[src/rtl/shift_arbiter4.sv]
// -----------------------------------------------------------------------------
// shift_arbiter4
//
// Four-requester arbiter in front of a single external rotate unit (the
// "shifter"). A request is accepted from IDLE. Rotate requests (dir 2'b10 or
// 2'b01) are sequenced through the shifter. Pass-through requests (dir 2'b00
// or 2'b11) are returned straight from the latched operand. Every result goes
// out on a shared bus with a one-hot strobe for the owner.
//
// Configuration macro:
//   SHIFT_ARB_FIXED_PRIO_EN  - when defined, fixed priority (lowest index
//                              wins) and no round-robin pointer. When
//                              undefined (default), round-robin arbitration.
//
// Parameters:
//   WR_CYC   - cycles sh_write is held high per operation.
//   RUN_CYC  - cycles from sh_write falling to sh_result being sampled.
//
// Ports:
//   aclk, aresetn          clock (rising edge), async active-low reset
//   req_valid[3:0]         per-requester request
//   req_ready[3:0]         one-hot accept pulse
//   req_dir[7:0]           2 bits per requester (10 rotl, 01 rotr, else pass)
//   req_data[63:0]         16-bit operand per requester
//   req_amt[11:0]          3-bit rotate amount per requester
//   rsp_valid[3:0]         one-hot, one-cycle result strobe
//   rsp_data[15:0]         shared result bus, held between results
//   sh_enable, sh_write    shifter enable and register-load strobe
//   sh_direction[1:0]      shifter direction
//   sh_input[15:0]         shifter operand
//   sh_coeff[2:0]          shifter amount
//   sh_result[15:0]        shifter output
//   busy                   high in any state other than IDLE
//   grant_id[1:0]          index of the current owner, valid while busy
//
// Timing note: every output is a flop. The state register names the action
// taken on the coming clock edge. An accept at edge E0 makes req_ready
// visible for cycle T. LOAD edges raise sh_write for cycles T+1..T+WR_CYC.
// RUN edges hold sh_enable with sh_write low for RUN_CYC cycles. The CAPTURE
// edge samples sh_result, so rsp_valid is seen in cycle T+1+WR_CYC+RUN_CYC.
// The FSM is back in IDLE during the strobe cycle, so the next accept can land
// on the cycle right after it.
// -----------------------------------------------------------------------------
module shift_arbiter4 #(
  parameter int WR_CYC  = 2,
  parameter int RUN_CYC = 3
) (
  input  logic        aclk,
  input  logic        aresetn,
  input  logic [3:0]  req_valid,
  output logic [3:0]  req_ready,
  input  logic [7:0]  req_dir,
  input  logic [63:0] req_data,
  input  logic [11:0] req_amt,
  output logic [3:0]  rsp_valid,
  output logic [15:0] rsp_data,
  output logic        sh_enable,
  output logic        sh_write,
  output logic [1:0]  sh_direction,
  output logic [15:0] sh_input,
  output logic [2:0]  sh_coeff,
  input  logic [15:0] sh_result,
  output logic        busy,
  output logic [1:0]  grant_id
);

  // The phase counter only has to reach the larger of the two phase lengths minus one.
  localparam int MAX_CYC = (WR_CYC > RUN_CYC) ? WR_CYC : RUN_CYC;
  localparam int CNT_W   = (MAX_CYC > 1) ? $clog2(MAX_CYC) : 1;
  localparam logic [CNT_W-1:0] WR_LAST  = CNT_W'(WR_CYC - 1);
  localparam logic [CNT_W-1:0] RUN_LAST = CNT_W'(RUN_CYC - 1);

  typedef enum logic [2:0] {
    ST_IDLE    = 3'd0,
    ST_LOAD    = 3'd1,
    ST_RUN     = 3'd2,
    ST_CAPTURE = 3'd3,
    ST_BYPASS  = 3'd4
  } state_t;

  state_t           state_r;
  logic [CNT_W-1:0] cnt_r;
  logic [15:0]      lat_data_r;

  logic [3:0]  req_ready_r;
  logic [3:0]  rsp_valid_r;
  logic [15:0] rsp_data_r;
  logic        sh_enable_r;
  logic        sh_write_r;
  logic [1:0]  sh_direction_r;
  logic [15:0] sh_input_r;
  logic [2:0]  sh_coeff_r;
  logic        busy_r;
  logic [1:0]  grant_id_r;

  logic        pick_found_s;
  logic [1:0]  pick_idx_s;
  logic [1:0]  sel_dir_s;
  logic [15:0] sel_data_s;
  logic [2:0]  sel_amt_s;
  logic        sel_rotate_s;

  // One-hot encode a requester index.
  function automatic logic [3:0] onehot4(input logic [1:0] idx);
    return 4'b0001 << idx;
  endfunction

`ifdef SHIFT_ARB_FIXED_PRIO_EN

  // Fixed priority: scanning downwards leaves the lowest requesting index as the winner.
  always_comb begin
    pick_found_s = 1'b0;
    pick_idx_s   = 2'd0;
    for (int k = 3; k >= 0; k--) begin
      if (req_valid[k]) begin
        pick_found_s = 1'b1;
        pick_idx_s   = 2'(k);
      end else begin
        pick_found_s = pick_found_s;
      end
    end
  end

`else

  logic [1:0] ptr_r;
  logic [1:0] pick_cand_s;

  // Round-robin: scan offsets 3..0 from the pointer so the smallest offset wins.
  always_comb begin
    pick_found_s = 1'b0;
    pick_idx_s   = 2'd0;
    pick_cand_s  = 2'd0;
    for (int k = 3; k >= 0; k--) begin
      pick_cand_s = ptr_r + 2'(k);
      if (req_valid[pick_cand_s]) begin
        pick_found_s = 1'b1;
        pick_idx_s   = pick_cand_s;
      end else begin
        pick_found_s = pick_found_s;
      end
    end
  end

  // Pointer moves past the winner, and only on an accept.
  always_ff @(posedge aclk or negedge aresetn) begin
    if (!aresetn) begin
      ptr_r <= 2'd0;
    end else if (state_r == ST_IDLE && pick_found_s) begin
      ptr_r <= pick_idx_s + 2'd1;
    end else begin
      ptr_r <= ptr_r;
    end
  end

`endif

  // Payload mux for the winning requester.
  always_comb begin
    case (pick_idx_s)
      2'd0: begin
        sel_dir_s  = req_dir[1:0];
        sel_data_s = req_data[15:0];
        sel_amt_s  = req_amt[2:0];
      end
      2'd1: begin
        sel_dir_s  = req_dir[3:2];
        sel_data_s = req_data[31:16];
        sel_amt_s  = req_amt[5:3];
      end
      2'd2: begin
        sel_dir_s  = req_dir[5:4];
        sel_data_s = req_data[47:32];
        sel_amt_s  = req_amt[8:6];
      end
      2'd3: begin
        sel_dir_s  = req_dir[7:6];
        sel_data_s = req_data[63:48];
        sel_amt_s  = req_amt[11:9];
      end
      default: begin
        sel_dir_s  = 2'b00;
        sel_data_s = 16'h0000;
        sel_amt_s  = 3'd0;
      end
    endcase
    sel_rotate_s = (sel_dir_s == 2'b10) || (sel_dir_s == 2'b01);
  end

  // Main sequencer: state, phase counter, latched request and all registered outputs.
  always_ff @(posedge aclk or negedge aresetn) begin
    if (!aresetn) begin
      state_r        <= ST_IDLE;
      cnt_r          <= '0;
      lat_data_r     <= 16'h0000;
      req_ready_r    <= 4'b0000;
      rsp_valid_r    <= 4'b0000;
      rsp_data_r     <= 16'h0000;
      sh_enable_r    <= 1'b0;
      sh_write_r     <= 1'b0;
      sh_direction_r <= 2'b00;
      sh_input_r     <= 16'h0000;
      sh_coeff_r     <= 3'd0;
      busy_r         <= 1'b0;
      grant_id_r     <= 2'd0;
    end else begin
      case (state_r)
        ST_IDLE: begin
          rsp_valid_r <= 4'b0000;
          sh_enable_r <= 1'b0;
          sh_write_r  <= 1'b0;
          if (pick_found_s) begin
            req_ready_r <= onehot4(pick_idx_s);
            grant_id_r  <= pick_idx_s;
            lat_data_r  <= sel_data_s;
            busy_r      <= 1'b1;
            cnt_r       <= '0;
            if (sel_rotate_s) begin
              // Shifter operands are loaded here and stay put until the next rotate accept.
              sh_direction_r <= sel_dir_s;
              sh_input_r     <= sel_data_s;
              sh_coeff_r     <= sel_amt_s;
              state_r        <= ST_LOAD;
            end else begin
              state_r <= ST_BYPASS;
            end
          end else begin
            req_ready_r <= 4'b0000;
            busy_r      <= 1'b0;
            state_r     <= ST_IDLE;
          end
        end

        ST_LOAD: begin
          req_ready_r <= 4'b0000;
          sh_enable_r <= 1'b1;
          sh_write_r  <= 1'b1;
          if (cnt_r == WR_LAST) begin
            cnt_r   <= '0;
            state_r <= ST_RUN;
          end else begin
            cnt_r <= cnt_r + {{(CNT_W-1){1'b0}}, 1'b1};
          end
        end

        ST_RUN: begin
          sh_enable_r <= 1'b1;
          sh_write_r  <= 1'b0;
          if (cnt_r == RUN_LAST) begin
            cnt_r   <= '0;
            state_r <= ST_CAPTURE;
          end else begin
            cnt_r <= cnt_r + {{(CNT_W-1){1'b0}}, 1'b1};
          end
        end

        ST_CAPTURE: begin
          // RUN_CYC cycles have elapsed since sh_write fell; sample the shifter now.
          rsp_data_r  <= sh_result;
          rsp_valid_r <= onehot4(grant_id_r);
          sh_enable_r <= 1'b0;
          sh_write_r  <= 1'b0;
          busy_r      <= 1'b0;
          state_r     <= ST_IDLE;
        end

        ST_BYPASS: begin
          req_ready_r <= 4'b0000;
          rsp_data_r  <= lat_data_r;
          rsp_valid_r <= onehot4(grant_id_r);
          busy_r      <= 1'b0;
          state_r     <= ST_IDLE;
        end

        default: begin
          req_ready_r <= 4'b0000;
          rsp_valid_r <= 4'b0000;
          sh_enable_r <= 1'b0;
          sh_write_r  <= 1'b0;
          busy_r      <= 1'b0;
          cnt_r       <= '0;
          state_r     <= ST_IDLE;
        end
      endcase
    end
  end

  assign req_ready    = req_ready_r;
  assign rsp_valid    = rsp_valid_r;
  assign rsp_data     = rsp_data_r;
  assign sh_enable    = sh_enable_r;
  assign sh_write     = sh_write_r;
  assign sh_direction = sh_direction_r;
  assign sh_input     = sh_input_r;
  assign sh_coeff     = sh_coeff_r;
  assign busy         = busy_r;
  assign grant_id     = grant_id_r;

endmodule

[config.mk]
export PLATFORM = asap7
export DESIGN_NAME = shift_arbiter4
export DESIGN_NICKNAME = d
export VERILOG_FILES = /design/src/rtl/shift_arbiter4.sv
export SDC_FILE = /design/constraint.sdc
export NUM_CORES = 1
export LEC_CHECK = 0
export ABC_AREA = 0
export BUFFER_PORTS_ARGS = -buffer_cell BUFx4_ASAP7_75t_R
export CAP_MARGIN = 15
export CORE_MARGIN = 1
export CORE_UTILIZATION = 48
export CORNER = WC
export DETAILED_ROUTE_END_ITERATION = 8
export PLACE_DENSITY = 0.81
export SLEW_MARGIN = 20
export SYNTH_ARGS = -nofsm -noshare
export SYNTH_HDL_FRONTEND = slang
export SYNTH_SLANG_ARGS = --single-unit
[constraint.sdc]
# times in ps, capacitances in fF
create_clock -name aclk -period 450 [get_ports aclk]
set_clock_uncertainty 10 [all_clocks]
set_input_delay 0 -clock aclk [delete_from_list [all_inputs] [get_ports aclk]]
set_output_delay 0 -clock aclk [all_outputs]
set_load 10 [all_outputs]
## Word level (Yosys, flattened, before mapping)

Cells that the tools add are included.

| cells by class | value |
|---|---|
| multiplexer cells | 36 |
| order comparisons | 4 |
| equality and inequality tests | 14 |
| reductions and logical operators | 12 |
| shift-type cells | 2 |
| bitwise logic cells | 1 |
| add/subtract/negate cells | 5 |

Operators with widths:

| kind | number |
|---|---|
| $pmux 16 s4 | 1 |
| $pmux 16 s2 | 1 |
| $pmux 2 s4 | 2 |
| $pmux 4 s2 | 2 |
| $mux 2 | 7 |
| $lt 2x3->1 const B | 4 |
| $mux 3 | 4 |
| $pmux 3 s4 | 1 |
| $mux 1 | 9 |
| $pmux 3 s3 | 1 |
| $bmux 1 s2 | 4 |
| $eq 2x2->1 const B | 4 |
| $shl 1x2->4 const A | 2 |
| $add 2x1->2 const B | 3 |
| $eq 2x1->1 const B | 3 |
| $eq 3x2->1 const B | 2 |
| $ne 2x2->1 const B | 3 |
| $pmux 1 s2 | 3 |
| $reduce_and 2->1 | 3 |
| $reduce_or 2->1 | 3 |
| $add 2x2->2 const B | 2 |
| $mux 4 | 1 |
| $eq 3x1->1 const B | 1 |
| $eq 3x3->1 const B | 1 |
| 7 further kinds | 7 |

| storage, ports and cells | value |
|---|---|
| input bits | 106 |
| word-level logic and storage cells | 88 |
| register bits after elaboration | 73 |
| output and inout port bits | 50 |

## Logic depth before layout (Yosys ltp)

Gate-level depths: netlist of the first run.

| depth | value |
|---|---|
| depth in word-level cells | 14 |
| depth in mapped cells | 9 |
| mapped depth without buffers | 7 |

## Worst setup path before layout of the first run

OpenSTA, ideal clock, no wires.

| timing path | value |
|---|---|
| path kind | register -> register |
| from | register ptr_r[1] |
| to | register sh_input_r[10], in the netlist sh_input[10] |
| data required time | 406.0 ps |
| stages on the path, launching flop included | 9 |
| buffers on the path | 1 |
| setup time | 34.0 ps |
| period minus slack after synthesis | 521.5 ps |
| slack | -71.5 ps |
| data arrival time | 477.5 ps |
| cells stage by stage | DFFASRHQNx1 -> INVx1 -> AO21x1 -> AOI211x1 -> AND2x2 -> OR3x1 -> NAND3x2 -> BUFx6f -> OA21x2 |

| between the ends | value |
|---|---|
| longest elaborated chain between the ends | 12 |
| elaborated cells on any way between the ends | 29 |
| those cells by class | 3 x add/sub; 5 x eq/ne; 18 x mux; 3 x reduce/logical |

Ends and longest elaborated chain:

| element | RTL line | source |
|---|---|---|
| from (decl) | 126 | `logic [1:0] ptr_r;` |
| from (signal assigned) | 150 | `ptr_r <= pick_idx_s + 2'd1;` |
| from (signal assigned) | 152 | `ptr_r <= ptr_r;` |
| $add 2x2->2 | 135 | `pick_cand_s = ptr_r + 2'(k);` |
| $bmux 1 s2 | 136 | `if (req_valid[pick_cand_s]) begin` |
| $mux 1 (implied by the code) | 136 |  |
| $mux 2 (4 in a row) | 136 |  |
| $eq 2x2->1, or another cell as far along | 160 | `case (pick_idx_s)` |
| $pmux 2 s4 | 160 |  |
| $eq 2x2->1 / $eq 2x1->1 (equally long branches) | 187 | `sel_rotate_s = (sel_dir_s == 2'b10) \|\| (sel_dir_s == 2'b01);` |
| $logic_or 1x1->1 | 187 |  |
| $reduce_and 3->1 (no source line) | - |  |
| to (signal assigned) | 221 | `sh_input_r <= sel_data_s;` |
| to (decl) | 91 | `logic [15:0] sh_input_r;` |

Parallel ways exist; a longest one is shown, timed or not. The select of a mux whose other input is x is not followed.
A chain may end at the register's enable or synchronous reset.

## Final worst setup path of the first run

| timing path | value |
|---|---|
| from | register ptr_r[1] |
| to | register sh_input_r[6], in the netlist sh_input[6] |

Same word-level chain as after synthesis.

==> results.yml, run 1 <==
route:
  drt_iter0_drc: 139
  topRoutingLayerUsed: "M5"
  drc_errors: 0
  m3WireLength_um: 852
  wl_m4_um: 174
  firstDrtPassIters: 4
  drt-total-wl_mm: 1.72
  vias: 5946
  routedLengthm2_um: 568
  ant_nets: 0
  wl_per_cell_um: 1.89
  vias_per_cell: 6.55
logic_synthesis:
  async_reset_ff_share_pct: 100
  synth_comb_area_leader: "compound AO/OA/AOI/OAI gates"
  ys.flop_type: "DFFASRHQNx1"
  synth.cell_area_um2: 68.1
  synth.avg_cell_area_um2: 0.135
  synth_cells: 503
  synth-seq-area-share_pct: 40.6
  yosys.cell_types.count: 27
  synthSimpleGateAreaFrac_pct: 20.8
  synth_adder_area_share_pct: 0
  ys_warn_count: 1
  synth.ff_latch_count: 73
  synthXorXnorAreaFrac_pct: 1.41
  synth_compound_area_share_pct: 28.9
place:
  dp.cells: 812
  port_buffers: 155
  dp_hpwl_mm: 1.25
  place.gp.congestion: 0.527
clocking:
  root_buffer: "BUFx4"
  htreeDepth: 3
  clk_pin_slew_ps: 36
  clock-sinks: 73
  cts_tree: "done"
  ctsLongestPathBuffers: 2
  clk_latency_ps: 93
  cts_buffers: 9
setup_path:
  start_kind: "flop"
  ff2ff_path_depth: 9
  cp_max_fo: 12
  rr_startpoint: "ptr_r[1]"
  rrSetupSlack_ps: -61
  startpoint: "ptr_r[1]"
  critPathRequiredTime_ps: 504
  rr_endpoint: "sh_input[6]"
  cp.arrival_ps: 566
  cp-endpoint: "sh_input[6]"
  path_class: "flop to flop"
  critPathCaptureType: "flop"
min_path:
  hold_class: "primary input to async pin"
power_and_ir_drop:
  ir_drop_mv: 5.09
  p_leak_nw: 1070
  power_density_mw_per_mm2: 12900
finish:
  fin_cells: 908
  diodes: 0
  layout_commonest_cell: "BUFx4"
  fin_nets: 924
  drive_gt1_share_pct: 54.1
  nFillCells: 688
  area_growth_pct: 45.5
  most-common-layout-cells: "BUFx4, BUFx2, DFFASRHQNx1, TIEHIx1, INVx1"
timing:
  min_period_over_period_pct: 114
  fin_tns_setup_ps: -1980
  layout_min_cycle_time_ps: 511
  relSlewSlack_pct: 50.5
  hold_viol: 0
  finalWorstSetupSlack_ps: -61.5
  worst_slew_pin_slew_ps: 158
  rsz0062_at_grt: "true"
  fmax_mhz: 1960
  setup_viol: 42
  maxSlewViolCount: 0
run:
  max-cap-violations: 0
grt:
  grt_overflow: 0
  grt.total_usage_pct: 11.1
  grt_pass1_wl_mm: 2.78
  grt_pass1_vias: 5752
  grt_max_degree: 66
floorplan:
  fp.dieArea_um2: 194
  die_w_um: 13.9
  start_util_pct: 49.4
  die_h_um: 13.9
  core_area_um2: 138
  ios: 156
  std_cell_rows: 43
run_status:
  status: "finished with violations"
  violations: "setup timing"
-- area by class of cell --
| cell class | instances | area [µm²] | area share (%) |
|---|---|---|---|
| clock inverter | 3 | 0.262 | 0.265 |
| multi-input combinational | 329 | 35.8 | 36.1 |
| sequential | 73 | 27.7 | 27.9 |
| tap | 86 | 2.51 | 2.53 |
| timing repair buffer | 269 | 25.4 | 25.6 |
| clock buffer | 12 | 1.50 | 1.52 |
| inverter | 63 | 2.77 | 2.80 |
| tie | 73 | 3.19 | 3.22 |
-- state kept, by name, indices dropped and copies added (netlist names), 3 cells and up --
name and cells:
lat_data_r 16, rsp_data 16, sh_input 16, req_ready 4, rsp_valid 4, sh_coeff 3, state_r 3
-- how the worst min path moves through the flow --
stage / endpoint / depth (start not counted)
finish: rsp_data[2] / 5
detailed placement: rsp_data[2] / 1
floorplan: busy / 0
CTS: lat_data_r[2] / 4
global route: rsp_data[2] / 5
global placement: rsp_data[1] / 1
-- metrics by stage --
stage	setup slack [ps]	hold WS (ps)	utilization [%]	total power [mW]	area (µm²)
global route	-74.0	3.99	71.8	1.33	99.1
global placement	-58.8	50.5	65.3	1.13	90.0
finish	-61.5	1.14	71.8	1.28	99.1
floorplan	-60.2	-38.2	-	0.974	71.8
detailed placement	-71.9	52.2	65.3	1.14	90.0
CTS	-54.8	1.18	71.6	1.28	98.7
-- per-layer routing --
layer | GRT usage [%] | vias up
M7 | 0 | -
M6 | 0 | 0
M5 | 5.03 | 0
M4 | 3.14 | 114
M3 | 23.1 | 411
M2 | 23.1 | 3181
M1 | - | 2240
-- timing repair --
action / 4_1_cts / 5_1_grt
hold buffers: 70 / 3
setup buffers: 4 / 0
hold endpoints to repair: 99 / 3
setup endpoints to repair: 42 / 44
pin swaps: 29 / 12
cloned: 3 / 1
-- power by group --
part	internal [mW]	switching (mW)
clock	0.0512	0.0522
combinational	0.382	0.492
sequential	0.259	0.0452
total	0.693	0.589
-- logic make-up (layout without fill, tap and decap cells) --
| kind of cell | after synthesis | after routing |
|---|---|---|
| other | 1 | 73 |
| XOR/XNOR | 6 | 6 |
| AND/OR/NAND/NOR | 157 | 158 |
| flip-flops | 73 | 73 |
| buffers and inverters | 101 | 347 |
| AO/OA/AOI/OAI | 165 | 165 |
-- synthesized netlist by cell type (all sizes together) (2+ instances only) --
| cell type | number | area share [%] |
|---|---|---|
| AND2 | 63 | 8.1 |
| AND3 | 10 | 1.3 |
| AND4 | 7 | 1.0 |
| AO21 | 47 | 6.0 |
| AO31 | 19 | 6.5 |
| AO32 | 7 | 1.2 |
| AOI21 | 18 | 3.1 |
| BUF | 38 | 4.2 |
| DFFASRHQN | 73 | 41 |
| INV | 63 | 4.0 |
| NAND2 | 28 | 3.6 |
| NOR2 | 19 | 2.4 |
| OA21 | 40 | 6.0 |
| OA211 | 21 | 3.6 |
| OAI21 | 10 | 1.7 |
| OR2 | 5 | 0.64 |
| OR3 | 21 | 2.7 |
| OR4 | 2 | 0.30 |
| XOR2 | 5 | 1.2 |
-- worst max-delay path, stage by stage (launching register included) --
cell and delay [ps]:
DFFASRHQNx1 119, BUFx3 44, NAND2x1 20, AOI21x1 22
AOI211x1 49, AND2x2 47, OR3x2 48, BUFx6f 49
AO31x2 37, OA21x2 32
Power figures use the tool's default switching activity.
==> run 2: changes to the inputs <==
==> constraint.sdc (replaced) <==
# times in ps, capacitances in fF
create_clock -name aclk -period 410 [get_ports aclk]
set_clock_uncertainty 10 [all_clocks]
set_input_delay 0 -clock aclk [delete_from_list [all_inputs] [get_ports aclk]]
set_output_delay 0 -clock aclk [all_outputs]
set_load 10 [all_outputs]
==> run 2 against run 1 <==
The run still ends with setup timing unresolved. First-iteration DRC count fell by 7.9%. Flip-flop and latch count did not move. Power rose by 12%. Die area did not move. Final cell count rose by 0.77%. Routed wire length rose by 4.2%. Critical path type unchanged. Critical endpoint is now sh_input[5]. Largest cell class unchanged. Highest routed layer unchanged.
==> results.yml, run 2 (synthesis results as in run 1) <==
run_status:
  status: "finished with violations"
  violations: "setup timing"
clocking:
  clk_latency_ps: 91
  htreeDepth: 3
  cts_buffers: 9
  clock-sinks: 73
  ctsLongestPathBuffers: 2
  root_buffer: "BUFx4"
  clk_pin_slew_ps: 35
  cts_tree: "done"
finish:
  most-common-layout-cells: "BUFx4, BUFx2, DFFASRHQNx1, TIEHIx1, INVx1"
  fin_nets: 930
  diodes: 0
  drive_gt1_share_pct: 55.0
  layout_commonest_cell: "BUFx4"
  nFillCells: 678
  area_growth_pct: 47.4
  fin_cells: 915
place:
  post-place-ws_ps: -103
  dp_hpwl_mm: 1.29
  place.gp.congestion: 0.559
  port_buffers: 155
  dp.cells: 816
timing:
  min_period_over_period_pct: 124
  worst_slew_pin_slew_ps: 132
  rsz0062_at_grt: "true"
  maxSlewViolCount: 0
  hold_viol: 0
  setup_viol: 47
  relSlewSlack_pct: 58.8
  layout_min_cycle_time_ps: 508
  hold_slack_ps: 3.88
  fmax_mhz: 1970
  finalWorstSetupSlack_ps: -97.8
  fin_tns_setup_ps: -3692
setup_path:
  rr_startpoint: "ptr_r[1]"
  critPathRequiredTime_ps: 463
  cp.arrival_ps: 561
  startpoint: "ptr_r[1]"
  cp_max_fo: 9
  critPathCaptureType: "flop"
  path_class: "flop to flop"
  ff2ff_path_depth: 7
  start_kind: "flop"
  rrSetupSlack_ps: -98
  cp-endpoint: "sh_input[5]"
  rr_endpoint: "sh_input[5]"
grt:
  grt_pass1_wl_mm: 2.80
  grt_overflow: 0
  grt_max_degree: 39
  grt.total_usage_pct: 11.1
  grt_pass1_vias: 5838
route:
  drt-total-wl_mm: 1.79
  firstDrtPassIters: 4
  vias: 6012
  drt_iter0_drc: 128
  ant_nets: 0
  vias_per_cell: 6.57
  drc_errors: 0
  wl_per_cell_um: 1.95
floorplan:
  fp.dieArea_um2: 194
  die_w_um: 13.9
  start_util_pct: 49.4
  ios: 156
  std_cell_rows: 43
  core_area_um2: 138
  die_h_um: 13.9
power_and_ir_drop:
  power_density_mw_per_mm2: 14300
  ir_drop_mv: 5.41
  power_mw: 1.44
  p_leak_nw: 1100
run:
  max-cap-violations: 0
min_path:
  hold_class: "primary input to flop"
[run 2: cell count changes in the layout (fill, tap and decap cells not counted), moves of 2 or more]
cell | previous run | this run
BUFx2 | 90 | 84
AND2x2 | 53 | 58
AND2x4 | 10 | 5
BUFx3 | 8 | 12
BUFx6f | 14 | 18
BUFx10 | 2 | 4
BUFx12f | 0 | 2
BUFx4f | 0 | 2
[run 2: worst min-delay path by stage]
stage                                  to          from  depth (start not counted)
after global placement        rsp_data[1]       aresetn                          1
final                       lat_data_r[8]  req_data[56]                          4
after detailed placement      rsp_data[1]       aresetn                          1
after global routing      sh_direction[0]    req_dir[0]                          5
after CTS                  lat_data_r[13]  req_data[61]                          4
after floorplan                      busy       aresetn                          0
[run 2: final cells by class]
type | count | area (µm²) | area share [%]
Multi-Input combinational cell | 329 | 35.6 | 35.5
Sequential cell | 73 | 27.7 | 27.5
Timing Repair Buffer | 275 | 26.8 | 26.7
Tie cell | 73 | 3.19 | 3.18
Inverter | 63 | 2.78 | 2.77
Tap cell | 86 | 2.51 | 2.50
Clock buffer | 13 | 1.57 | 1.57
Clock inverter | 3 | 0.248 | 0.247
[run 2: routing by layer]
metal	part of all wire, %	vias up	GRT usage (%)	wire length, µm
M3	49	455	23.0	877
M6	0	0	0	0
M7	0	-	0	0
M2	32	3176	23.8	574
M5	8.0	0	5.50	143
M1	-	2252	-	-
M4	11	129	2.40	192
[run 2: critical path: stages (launching register included)]
cell         delay (ps)
DFFASRHQNx1         117
AND2x2               48
AO21x1               41
AO211x2              48
AND2x2               35
OR3x2                77
NAND3x2              53
OA21x2               47
[run 2: per-stage QoR]
stage          area (µm²)  utilization (%)
2_1_floorplan        72.0                -
3_3_place_gp         90.4             65.6
3_5_place_dp         90.4             65.6
4_1_cts              98.1             71.1
5_1_grt               100             72.8
6_report              100             72.8
[run 2: power by group]
group          leakage [nW]  internal, mW  total (mW)  switching (mW)
sequential              179         0.284       0.334          0.0490
clock                  31.5        0.0579       0.115          0.0574
combinational           886         0.439       0.989           0.549
[run 2: repair_timing]
item | CTS | global route
endpoints found under the hold margin | 67 | 17
setup buffers | 3 | 5
gates resized for setup | 21 | 27
pin swaps | 2 | 17
hold buffers | 64 | 7
endpoints found under the setup margin | 65 | 66
cloned | 3 | 0
==> run 3: changes to the inputs <==
--- a/config.mk
+++ b/config.mk
@@ -5,7 +5,7 @@
 export SDC_FILE = /design/constraint.sdc
 export NUM_CORES = 1
 export LEC_CHECK = 0
-export ABC_AREA = 0
+export ABC_AREA = 1
 export BUFFER_PORTS_ARGS = -buffer_cell BUFx4_ASAP7_75t_R
 export CAP_MARGIN = 15
 export CORE_MARGIN = 1
==> run 3 against run 2 <==
Critical path type unchanged. Final cell count increased by 3.7%. Die area decreased by 0.75%. First-iteration DRC count down 37%. Via count fell by 2.3%. Fmax shrank 23%. Global-route usage shrank 0.13 points. Sequential share of layout area fell by 0.33 points. Routed wire length fell by 3.9%. The flow still finishes with violations (setup timing). Flip-flop and latch count is the same.
==> results.yml, run 3 <==
finish:
  most-common-layout-cells: "BUFx4, BUFx2, INVx1, DFFASRHQNx1, TIEHIx1"
  nFillCells: 646
  fin_cells: 949
  layout_commonest_cell: "BUFx4"
  multi_input_area_um2: 33.9
  drive_gt1_share_pct: 45.8
  diodes: 0
  area_growth_pct: 50.6
  final_core_util_pct: 74.1
  regArea_um2: 27.7
  fin_nets: 965
timing:
  finalWorstSetupSlack_ps: -249
  hold_viol: 0
  relSlewSlack_pct: 47.2
  rsz0062_at_grt: "true"
  layout_min_cycle_time_ps: 659
  maxSlewViolCount: 0
  min_period_over_period_pct: 161
  worst_slew_pin_slew_ps: 169
  fmax_mhz: 1520
  setup_viol: 50
run:
  max-cap-violations: 0
clocking:
  htreeDepth: 3
  cts_tree: "done"
  clk_latency_ps: 91
  root_buffer: "BUFx4"
  cts_buffers: 9
  clk_pin_slew_ps: 34
  ctsLongestPathBuffers: 2
  clock-sinks: 73
logic_synthesis:
  synthTopCellsByCount: "INVx1, DFFASRHQNx1, NAND2x1"
  async_reset_ff_share_pct: 100
  yosys.area.top_type_share_pct: 41.0
  synth-seq-area-share_pct: 41.0
  synthTopCellsByArea: "DFFASRHQNx1, NAND2x1, AO21x1"
  yosys.cell_types.count: 32
  synth_top_area_cell: "DFFASRHQNx1"
  synth.ff_latch_count: 73
  yosysMostFrequentCell: "INVx1"
  synth.avg_cell_area_um2: 0.131
  ys.flop_type: "DFFASRHQNx1"
  ys_warn_count: 1
  synth_cells: 514
  synth.cell_area_um2: 67.5
setup_path:
  cp-endpoint: "sh_input[7]"
  ff2ff_path_depth: 16
  critPathSlowestCell: "DFFASRHQNx1"
  cp_max_fo: 8
  path_buf_inv: 4
  start_kind: "flop"
  startpoint: "ptr_r[0]"
  rr_endpoint: "sh_input[7]"
  rr_startpoint: "ptr_r[0]"
  crit_path_cell_trace: "BUFx6f > XOR2x2 > OAI21x1 > NAND2x1 > AOI21x1 > NAND2x2 > AOI21x1 > INVx2 > BUFx3 > OAI21x1 > NOR2x1 > NAND2x1 > AOI21x1 > BUFx6f > NAND2x1 > NAND2x2"
  critPathRequiredTime_ps: 463
  path_class: "flop to flop"
  crit_family: "simple AND/OR/NAND/NOR gates"
  cpPeakStageDelay_ps: 97
  rrSetupSlack_ps: -249
  cp.arrival_ps: 712
  critPathCaptureType: "flop"
  cp.depth: 16
route:
  vias_per_cell: 6.19
  vias: 5872
  drt_iter0_drc: 81
  drt-total-wl_mm: 1.72
  ant_nets: 0
  wl_per_cell_um: 1.81
  firstDrtPassIters: 4
  drc_errors: 0
min_path:
  whs_path_depth: 5
  hold_class: "primary input to flop"
run_status:
  violations: "setup timing"
  status: "finished with violations"
place:
  dp_hpwl_mm: 1.28
  place.gp.congestion: 0.575
  dp.cells: 847
  post-place-ws_ps: -239
  port_buffers: 155
grt:
  grt_pass1_vias: 5613
  grt_pass1_wl_mm: 2.74
  grt_max_degree: 74
  grt_overflow: 0
  grt.total_usage_pct: 11.0
floorplan:
  ios: 156
  fp.dieArea_um2: 192
  die_h_um: 13.9
  start_util_pct: 49.2
  die_w_um: 13.9
  std_cell_rows: 43
  core_area_um2: 137
[run 3: what timing repair did]
item                                   4_1_cts  5_1_grt
pin swaps                                   13       10
setup buffers                                8       10
cloned                                       2        0
endpoints found under the hold margin      107        3
setup endpoints to repair                   50       50
hold buffers                                64        3
[run 3: worst register-to-register path, stage delays in order, from the launching register on]
cell and delay [ps]:
DFFASRHQNx1 97, BUFx6f 42, XOR2x2 63, OAI21x1 28, NAND2x1 35, AOI21x1 28, NAND2x2 39, AOI21x1 46
INVx2 24, BUFx3 30, OAI21x1 16, NOR2x1 23, NAND2x1 21, AOI21x1 39, BUFx6f 47, NAND2x1 26
NAND2x2 17
[run 3: how the worst min path moves through the flow]
stage	slack, ps	startpoint	endpoint
5_1_grt	0.1	req_data[16]	lat_data_r[0]
6_report	3	req_data[32]	lat_data_r[0]
3_5_place_dp	60	aresetn	rsp_valid[0]
3_3_place_gp	60	aresetn	rsp_valid[2]
4_1_cts	0.2	req_data[30]	lat_data_r[14]
2_1_floorplan	-38	aresetn	busy
[run 3: final cells by class]
cell class | count | area share [%]
Tap cell | 86 | 2.47
Timing Repair Buffer | 292 | 28.0
Clock buffer | 14 | 1.72
Clock inverter | 1 | 0.0717
Sequential cell | 73 | 27.2
Inverter | 87 | 3.99
Tie cell | 73 | 3.14
Multi-Input combinational cell | 323 | 33.4
[run 3: cells by family (layout without fill, tap and decap cells)]
kind of cell              Yosys count  after routing  share of synthesized area [%]
AOI/OAI and AO/OA                 148            148                           24.6
xor gates and xnor gates            3              3                          0.712
buffers and inverters             117            394                           9.72
DFF                                73             73                           41.0
other                               1             73                         0.0648
and+or+nand+nor                   172            172                           23.9
[run 3: through the flow]
step           hold WS [ps]  cell area, µm²  setup TNS (ps)
6_report               2.60             102          -10272
5_1_grt               0.117             102          -11311
4_1_cts               0.230             100           -9681
3_5_place_dp           60.2            91.5           -9877
3_3_place_gp           59.7            91.5           -9211
2_1_floorplan         -38.2            71.1          -11036
[run 3: layer usage]
metal  wire length [µm]  track usage (%)  vias up
M1                    -                -     2269
M2                  580             23.8     3071
M3                  833             21.9      445
M4                  222             4.92       83
M5                   82             3.62        2
M6                    0                0        2
M7                    0                0        -
Power of run 3 is not shown: default switching activity piles up to over one toggle a cycle in this logic, so the estimate is an artifact.
